===== config.mk =====
export PLATFORM = ihp-sg13g2
export DESIGN_NAME = fetch_stage
export DESIGN_NICKNAME = d
export VERILOG_FILES = /design/src/rtl/fetch_stage.sv
export SDC_FILE = /design/constraint.sdc
export NUM_CORES = 1
export LEC_CHECK = 0
export ABC_CLOCK_PERIOD_IN_PS = 1400
export BUFFER_PORTS_ARGS = -buffer_cell sg13g2_buf_4
export CAP_MARGIN = 20
export CORE_MARGIN = 20
export CORE_UTILIZATION = 50
export CTS_CLUSTER_DIAMETER = 80
export DETAILED_ROUTE_END_ITERATION = 6
export GPL_ROUTABILITY_DRIVEN = 0
export GPL_TIMING_DRIVEN = 0
export MAX_ROUTING_LAYER = Metal4
export PLACE_DENSITY = 0.77
export SLEW_MARGIN = 5
export SYNTH_ARGS = -nofsm -noshare
export SYNTH_HDL_FRONTEND = slang
export SYNTH_SLANG_ARGS = --single-unit

===== constraint.sdc =====
create_clock -name clk -period 1.4 [get_ports clk]
set_input_delay 0.21 -clock clk [delete_from_list [all_inputs] [get_ports clk]]
set_output_delay 0.21 -clock clk [all_outputs]
set_load 0.03 [all_outputs]

===== src/rtl/fetch_stage.sv =====
// Instruction fetch stage: PC owner, 64->32 instruction select, valid/ready output with 1-entry skid.
// Optional performance counters are enabled with `define FETCH_PERF_EN.
module fetch_stage #(
    parameter int                ADDR_W   = 64,
    parameter int                INST_W   = 32,
    parameter logic [ADDR_W-1:0] RESET_PC = '0,
    parameter int                PC_STEP  = 4
) (
    input  logic                  clk,
    input  logic                  reset_n,
    output logic [ADDR_W-1:0]     mem_addr,
    output logic                  mem_read,
    input  logic [2*INST_W-1:0]   mem_data,
    output logic [INST_W-1:0]     id_inst,
    output logic [ADDR_W-1:0]     id_pc,
    output logic                  id_valid,
    input  logic                  id_ready,
    input  logic                  br_valid,
    input  logic [ADDR_W-1:0]     br_target
`ifdef FETCH_PERF_EN
    ,
    output logic [31:0]           perf_fetch_cnt,
    output logic [31:0]           perf_stall_cnt
`endif
);

    typedef enum logic [1:0] {IDLE, RUN, STALL} state_t;

    localparam logic [ADDR_W-1:0] STEP = ADDR_W'(PC_STEP);

    state_t              state, state_nx;
    logic [ADDR_W-1:0]   pc, pend_pc, skid_pc;
    logic [INST_W-1:0]   skid_inst, sel_inst;
    logic                pend, issue, out_free;

    assign out_free = !id_valid || id_ready;
    assign sel_inst = pend_pc[2] ? mem_data[2*INST_W-1:INST_W] : mem_data[INST_W-1:0];
    assign mem_read = issue;
    assign mem_addr = pc;

    // Issue is held off whenever returning data would have to go to the skid,
    // so at most one entry ever lands there.
    always_comb begin
        state_nx = state;
        issue    = 1'b0;
        case (state)
            IDLE:  state_nx = RUN;
            RUN: begin
                issue = !br_valid && !(pend && id_valid && !id_ready);
                if (pend && !out_free) state_nx = STALL;
            end
            STALL: if (id_ready) state_nx = RUN;
            default: state_nx = IDLE;
        endcase
        if (br_valid) state_nx = RUN;
    end

    always_ff @(posedge clk or negedge reset_n) begin
        if (!reset_n) state <= IDLE;
        else          state <= state_nx;
    end

    always_ff @(posedge clk or negedge reset_n) begin
        if (!reset_n) begin
            pc        <= RESET_PC;
            pend      <= 1'b0;
            pend_pc   <= '0;
            skid_pc   <= '0;
            skid_inst <= '0;
            id_valid  <= 1'b0;
            id_inst   <= '0;
            id_pc     <= '0;
        end else if (br_valid) begin
            pc       <= br_target & ~ADDR_W'(3);
            pend     <= 1'b0;
            id_valid <= 1'b0;
        end else begin
            pend <= issue;
            if (issue) begin
                pend_pc <= pc;
                pc      <= pc + STEP;
            end
            if (state == STALL) begin
                if (id_ready) begin
                    id_inst  <= skid_inst;
                    id_pc    <= skid_pc;
                    id_valid <= 1'b1;
                end
            end else if (pend) begin
                if (out_free) begin
                    id_inst  <= sel_inst;
                    id_pc    <= pend_pc;
                    id_valid <= 1'b1;
                end else begin
                    skid_inst <= sel_inst;
                    skid_pc   <= pend_pc;
                end
            end else if (id_ready) begin
                id_valid <= 1'b0;
            end
        end
    end

`ifdef FETCH_PERF_EN
    always_ff @(posedge clk or negedge reset_n) begin
        if (!reset_n) begin
            perf_fetch_cnt <= '0;
            perf_stall_cnt <= '0;
        end else begin
            if (id_valid && id_ready)  perf_fetch_cnt <= perf_fetch_cnt + 32'd1;
            if (id_valid && !id_ready) perf_stall_cnt <= perf_stall_cnt + 32'd1;
        end
    end
`endif

endmodule

## Yosys cells after proc, flatten, opt, wreduce, memory -nomap -nowiden

Index checks and enable logic that the tools add are counted.

| operators by class | value |
|---|---|
| add/sub/neg operators | 1 |
| muxes and demuxes | 23 |
| bitwise operators | 3 |
| equality and inequality tests | 6 |
| reduce and logical (&&, ||, !) cells | 20 |

Operators by type and width:

| operator | count |
|---|---|
| 64-bit two-way mux | 6 |
| 32-bit two-way mux | 5 |
| 64-bit by 3-bit adder with 64-bit output, second input constant | 1 |
| 1-bit two-way mux | 8 |
| 4-bit AND reduction | 2 |
| 2-bit two-way mux | 3 |
| 3-bit inequality test, second input constant | 2 |
| 2-bit one-hot mux with 3 select lines | 1 |
| 2-bit nonzero test | 3 |
| 1-bit zero test | 5 |
| 1-bit logical AND | 4 |
| 4-bit by 2-bit inequality test with 1-bit output, second input constant | 1 |
| 2-bit AND reduction | 2 |
| 1-bit NOT | 3 |
| 3-bit AND reduction | 1 |
| 3-bit nonzero test | 1 |
| 2-bit by 1-bit == test with 1-bit output, second input constant | 1 |
| 2-bit == test, second input constant | 1 |
| 2-bit zero test | 1 |
| 2-bit inequality test, second input constant | 1 |
| 1-bit logical OR | 1 |

| storage, ports and cells | value |
|---|---|
| logic and storage cells | 62 |
| register bits after elaboration | 324 |
| output and inout bits | 162 |
| input bits | 132 |

## Depth between registers and ports, before layout

Gate-level depths: netlist of the first run.

| logic depth | value |
|---|---|
| word-level depth | 7 |
| gate-level depth with buffers | 10 |

## Worst setup path before layout of the first run

OpenSTA, ideal clock, no wires.

| path | value |
|---|---|
| path type | flip-flop to flip-flop |
| start | reg pc[14] (netlist: mem_addr[14]) |
| end | reg pc[29] (netlist: mem_addr[29]) |
| setup slack | -0.177 ns |
| arrival | 1.449 ns |
| cell stages (with the launch flop) | 10 |
| period minus slack after synthesis | 1.577 ns |
| required time | 1.272 ns |
| path through | dfrbpq_1 -> buf_8 -> nand4_1 -> or4_1 -> nor4_1 -> buf_4 -> buf_8 -> nand3_1 -> xor2_1 -> o21ai_1 |

| on the way | value |
|---|---|
| longest elaborated chain between the ends | 3 |

Ends and longest elaborated chain:

| what | line | source |
|---|---|---|
| start: declaration | 32 | `logic [ADDR_W-1:0] pc, pend_pc, skid_pc;` |
| start signal: assignment | 74 | `pc <= br_target & ~ADDR_W'(3);` |
| start signal: assignment | 81 | `pc <= pc + STEP;` |
| 64-bit by 3-bit adder with 64-bit output | 81 |  |
| 64-bit two-way mux | 79 | `if (issue) begin` |
| 64-bit two-way mux | 73 | `end else if (br_valid) begin` |

No other way between the ends. The select of a mux whose other input is x is not followed.
A chain may end at the register's enable or synchronous reset.

## Worst setup path in the final report of the first run

| path | value |
|---|---|
| start | reg pc[2] (netlist: mem_addr[2]) |
| end | reg pc[40] (netlist: mem_addr[40]) |

The elaborated chain is that of the path after synthesis.

==> results.toml, run 1 <==
[synth]
postSynthCellCount = 1415
synthTopCellsByArea = "dfrbpq_1 (59%), mux2_1 (8.9%), a21oi_1 (5.5%)"
netlist.area_leader.share_pct = 58.6
synth-seq-cells = 316
ys_types = 35
yosysSeqAreaShare_pct = 58.6
yosys.area.top_type = "dfrbpq_1"
ys_warn_count = 1
syn_area_sq_um = 26400
syn_area_per_cell_sq_um = 18.7

[clocking]
clk-insertion-delay-late_ns = 0.30
cts.sinks = 316
cts_buffer_depth = 3
cts_tree = "built"
cts_buffers = 49
htreeDepth = 3
root_buffer = "buf_8"
hold_buffers = 0
clk_pin_slew_ns = 0.03

[drt]
first_pass_iters = 4
drt_iter0_drc = 693
wl_metal4_mm = 2.41
wl_metal2_mm = 34.9
wire_per_inst_microns = 34.9
via_per_inst = 6.32
drc = 0
wirelength_mm = 68.4
routed-via-count = 12386
antenna_left = 0
dr_wl_metal3_mm = 31.1

[power]
pwr-share-comb_pct = 17.5
p_clk_share_pct = 25.4
p_total_mw = 28.4
swShare_pct = 21.9
p_seq_share_pct = 57.1
intPower_mw = 22.1
power_density_nw_per_um2 = 803
p_leak_nw = 1370
power.switching_mw = 6.21
peakVddDrop_mv = 16.3

[worst_setup_path]
crit_buf_inv = 5
cp_cell_sequence = "nand4_1 -> buf_2 -> or2_1 -> buf_8 -> nor4_2 -> buf_4 -> buf_16 -> buf_8 -> nand4_1 -> xor2_1 -> o21ai_1"
critPathSlowestCell = "dfrbpq_2"
rr_startpoint = "mem_addr[2]"
cp_num_cells = 11
max_stage_delay_ns = 0.19
required_ns = 1.55
crit_fanout = 5
critPathCaptureType = "register"
startpoint = "mem_addr[2]"
setup.worst_path.start_class = "register"
cp_data_arrival_time_ns = 1.81
r2r_cells = 11
cp_top_family = "simple AND/OR/NAND/NOR gates"
criticalPathCategory = "register to register"

[cells_and_area]
final_common_cell = "buf_4"
fin_cells = 1959
final_cell_mix = "buf_4 (309), dfrbpq_1 (292), buf_1 (197)"
design_area_sq_um = 35300
drive_above_1_share_pct = 26.7
syn_to_final_growth_pct = 33.6
fin_nets = 2092
n_antenna_cell = 0
finalCoreUtilization_pct = 67.9

[floorplanning]
nWellTaps = 0
die_area_sq_um = 72800
chipWidth_microns = 270
start_util_pct = 50.8
io_pins = 294
core.rowCount = 60
core_region_area_sq_um = 52000
dieHeight_microns = 270

[place]
placed_cell_area_sq_um = 31700
placed_cells = 1846
place_ws_ns = -1.35
port_buffers = 286
place.detailed.hpwl_mm = 53.0

[grt]
grt_pass1_vias = 12896
grt_max_degree = 11
grt.total_usage_pct = 16.6
grt_first_pass_wirelength_mm = 101
antenna_found_initial = 0
gr-total-overflow = 0

[timing]
finalSetupViolCount = 47
tightestPinTransition_ns = 0.305
fin_crit_sh_pct = 118
skew_ns = 0.00727
period_needed_ns = 1.66
setup_ws_ns = -0.258
max_slew_margin_pct = 87.8
drv_fanout = 0
drv_slew = 0
rsz0062_at_grt = "true"
fin_tns_setup_ns = -6.22
timing.fmax_mhz = 603
hold_ws_ns = 0.0582
final_hold_viol_count = 0

[min_path]
min_path_cells = 2
worstHoldStart = "id_ready"
hold_path_class = "input pin to register"

[outcome]
failed_checks = "negative setup slack"
outcome = "finished, violations left"

[job]
drv_cap = 0
state kept, by name (all words and copies together) (netlist names):
| signal | cells |
|---|---|
| state | 2 |
| id_pc | 62 |
| mem_addr | 62 |
| skid_inst | 32 |
| pend_pc | 62 |
| skid_pc | 62 |
| id_valid | 1 |
| pend | 1 |
| id_inst | 32 |
area by class of cell:
type	count	area, sq um
Sequential cell	316	15500
Tie cell	4	29.0
Inverter	17	94.3
Timing Repair Buffer	497	6480
Buffer	103	953
Clock buffer	49	2030
Clock inverter	1	10.9
Multi-Input combinational cell	972	10200
Fill cell	2302	16700
worst paths after layout:
kind / endpoint / slack [ns]
max in group asynchronous: skid_pc[50] / 0.07
min in group asynchronous: id_valid / 0.61
worst max register to register: mem_addr[40] / -0.26
worst min-delay path: state[1] / 0.06
worst max-delay path: mem_addr[40] / -0.26
worst min register to register: id_inst[19] / 0.28
synth_stat cells, drive strengths merged:
master and instances:
o21ai 152, nand2b 3, a22oi 10, nor4 12, and4 3, dfrbpq 316, a221oi 1, a21oi 161
and3 4, or4 5, nor2b 38, xnor2 13, or2 8, nand4 19, and2 69, mux2 131
nor3 12, buf 109, nand2 182, nor2 84, xor2 34, tielo 1, nand3 29, inv 17
nand3b 2
what timing repair did:
| action | in CTS | in global routing |
|---|---|---|
| setup buffers | 48 | 22 |
| endpoints found under the setup margin | 317 | 224 |
| resized for setup | 138 | 80 |
| cloned | 0 | 0 |
| pin swaps | 48 | 45 |
power by group through the flow:
| stage | Combinational (mW) | Clock (mW) | Sequential [mW] |
|---|---|---|---|
| finish | 4.97 | 7.20 | 16.2 |
| global route | 5.34 | 7.51 | 16.4 |
| CTS | 4.90 | 7.21 | 16.2 |
| detailed placement | 4.77 | 0 | 16.2 |
| global placement | 4.52 | 0 | 16.2 |
| floorplan | 1.77 | 0 | 16.8 |
logic make-up (layout without fill, tap and decap cells):
family,count (synthesis),in the layout,share of synthesized area (%)
buffers and inverters,126,667,3.64
XOR/XNOR,47,47,2.58
other,1,4,0.0275
flip-flops,316,316,58.6
multiplexers,131,131,9.00
AND/OR/NAND/NOR,470,470,15.0
AO/OA/AOI/OAI,324,324,11.2
layer usage:
| layer | part of all wire (%) | vias to the layer above | global-route usage, % |
|---|---|---|---|
| Metal1 | - | 6183 | - |
| Metal2 | 51 | 5858 | 29.4 |
| Metal3 | 45 | 345 | 19.4 |
| Metal4 | 3.5 | 0 | 0.373 |
| Metal5 | 0 | - | - |
worst reg2reg max path, stage delays in order, from the launching register on:
cell	delay, ns
dfrbpq_2	0.19
nand4_1	0.12
buf_2	0.13
or2_1	0.14
buf_8	0.09
nor4_2	0.14
buf_4	0.15
buf_16	0.08
buf_8	0.07
nand4_1	0.12
xor2_1	0.14
o21ai_1	0.14
Power figures use the tool's default switching activity.
==> inputs of run 2 (changes only) <==
--- a/config.mk
+++ b/config.mk
@@ -6,16 +6,16 @@
 export NUM_CORES = 1
 export LEC_CHECK = 0
 export ABC_CLOCK_PERIOD_IN_PS = 1400
-export BUFFER_PORTS_ARGS = -buffer_cell sg13g2_buf_4
 export CAP_MARGIN = 20
 export CORE_MARGIN = 20
 export CORE_UTILIZATION = 50
 export CTS_CLUSTER_DIAMETER = 80
 export DETAILED_ROUTE_END_ITERATION = 6
+export DONT_BUFFER_PORTS = 1
 export GPL_ROUTABILITY_DRIVEN = 0
-export GPL_TIMING_DRIVEN = 0
 export MAX_ROUTING_LAYER = Metal4
-export PLACE_DENSITY = 0.77
+export PLACE_DENSITY = 0.7
+export SKIP_CTS_REPAIR_TIMING = 1
 export SLEW_MARGIN = 5
 export SYNTH_ARGS = -nofsm -noshare
 export SYNTH_HDL_FRONTEND = slang
==> results.toml, run 2 (synthesis gave the netlist of run 1 again) <==
[floorplanning]
dieHeight_microns = 270
start_util_pct = 50.8
die_area_sq_um = 72800
core_region_area_sq_um = 52000
chipWidth_microns = 270
nWellTaps = 0
core.rowCount = 60
io_pins = 294

[worst_setup_path]
crit_fanout = 3
cp_data_arrival_time_ns = 1.71
critPathCaptureType = "register"
setup.worst_path.start_class = "register"
required_ns = 1.57
criticalPathCategory = "register to register"

[place]
place.detailed.hpwl_mm = 39.9
place_ws_ns = -0.154
placed_cells = 1535
port_buffers = 0
placed_cell_area_sq_um = 27700

[timing]
period_needed_ns = 1.54
drv_fanout = 1
tightestPinTransition_ns = 0.351
final_hold_viol_count = 5
hold_ws_ns = -0.0200
setup_ws_ns = -0.139
skew_ns = 0.00738
finalSetupViolCount = 39
max_slew_margin_pct = 86.0
drv_slew = 0
timing.fmax_mhz = 650
fin_crit_sh_pct = 110
rsz0062_at_grt = "true"

[cells_and_area]
n_antenna_cell = 0
design_area_sq_um = 31400
fin_nets = 1791
multiInputGateArea_sq_um = 10100
fin_cells = 1669
seq_area_sq_um = 15500
drive_above_1_share_pct = 10.8
finalCoreUtilization_pct = 60.3
nFillCells = 2501
final_cell_mix = "dfrbpq_1 (300), nand2_1 (175), buf_1 (169)"
final_common_cell = "dfrbpq_1"
syn_to_final_growth_pct = 18.7

[power]
p_leak_nw = 1540
pwr-share-comb_pct = 9.7
power.switching_mw = 5.71
swShare_pct = 20.6
peakVddDrop_mv = 8.59
power_density_nw_per_um2 = 885
p_clk_share_pct = 29.6
p_seq_share_pct = 60.7
intPower_mw = 22.1

[grt]
grt_pass1_vias = 10632
grt.total_usage_pct = 12.7
grt_max_degree = 317
gr-total-overflow = 0
antenna_found_initial = 0
grt_first_pass_wirelength_mm = 78.7

[drt]
routed-via-count = 10693
wire_per_inst_microns = 32.1
antenna_left = 0
via_per_inst = 6.41
drc = 0
drt_iter0_drc = 585
first_pass_iters = 5
wirelength_mm = 53.6

[min_path]
hold_path_class = "input pin to register"

[outcome]
failed_checks = "negative hold slack, max-fanout violations, negative setup slack"
outcome = "finished, violations left"

[clocking]
cts_buffers = 50
clk_pin_slew_ns = 0.03
cts.sinks = 316
htreeDepth = 3
cts_tree = "built"
root_buffer = "buf_8"
clk-insertion-delay-late_ns = 0.31
cts_buffer_depth = 3

[job]
drv_cap = 0
==> run 2: cell count changes in the layout (fill, tap and decap cells not counted), sizes merged <==
cell,change
inv,+3
buf,-348
dlygate4sd3,+55
==> run 2: per-layer routing <==
metal / wire length [microns] / GRT usage, % / up-vias
Metal5: 0 / - / -
Metal4: 1270 / 0.0948 / 0
Metal3: 24300 / 15.2 / 195
Metal2: 28000 / 22.1 / 4922
Metal1: - / - / 5576
==> run 2: worst paths after layout <==
path | start | endpoint | depth (start not counted) | slack (ns)
setup / recovery | mem_addr[15] | mem_addr[25] | 9 | -0.14
max in group asynchronous | reset_n | mem_addr[5] | 0 | 1.16
hold reg to reg | skid_inst[26] | skid_inst[26] | 2 | 0.30
min in group asynchronous | reset_n | skid_pc[45] | 0 | 0.05
setup reg to reg | mem_addr[15] | mem_addr[25] | 9 | -0.14
hold / removal | br_valid | id_valid | 1 | -0.02
==> run 2: metrics by stage <==
| step | setup TNS, ns | power [mW] |
|---|---|---|
| 2_1_floorplan | -0.100 | 18.5 |
| 3_3_place_gp | -0.870 | 19.4 |
| 3_5_place_dp | -2.28 | 19.5 |
| 4_1_cts | -3.22 | 27.8 |
| 5_1_grt | -5.77 | 28.7 |
| 6_report | -2.26 | 27.8 |
==> run 2: area by class of cell <==
cell class                 instances  share of cell area, %
clock buffer                      58                   7.76
clock inverter                     4                 0.0868
inverter                          17                  0.295
multi-input combinational        972                   32.2
sequential                       316                   49.4
tie                                4                 0.0925
timing repair buffer             298                   10.2
==> run 2: worst max-delay path, cell delays in order (launching register included) <==
cell and delay, ns:
dfrbpq_1 0.18, nand4_1 0.18, buf_4 0.13, buf_1 0.07, or4_2 0.20, or4_1 0.24, buf_2 0.10, buf_2 0.08
xor2_1 0.11, o21ai_1 0.11
==> run 2: power by group through the flow <==
stage	sequential, mW	clock [mW]	combinational [mW]
after CTS	16.9	8.29	2.55
after global placement	16.9	0	2.43
after global routing	17.1	8.60	3.00
after floorplan	16.8	0	1.77
after detailed placement	17.0	0	2.54
final	16.9	8.22	2.69
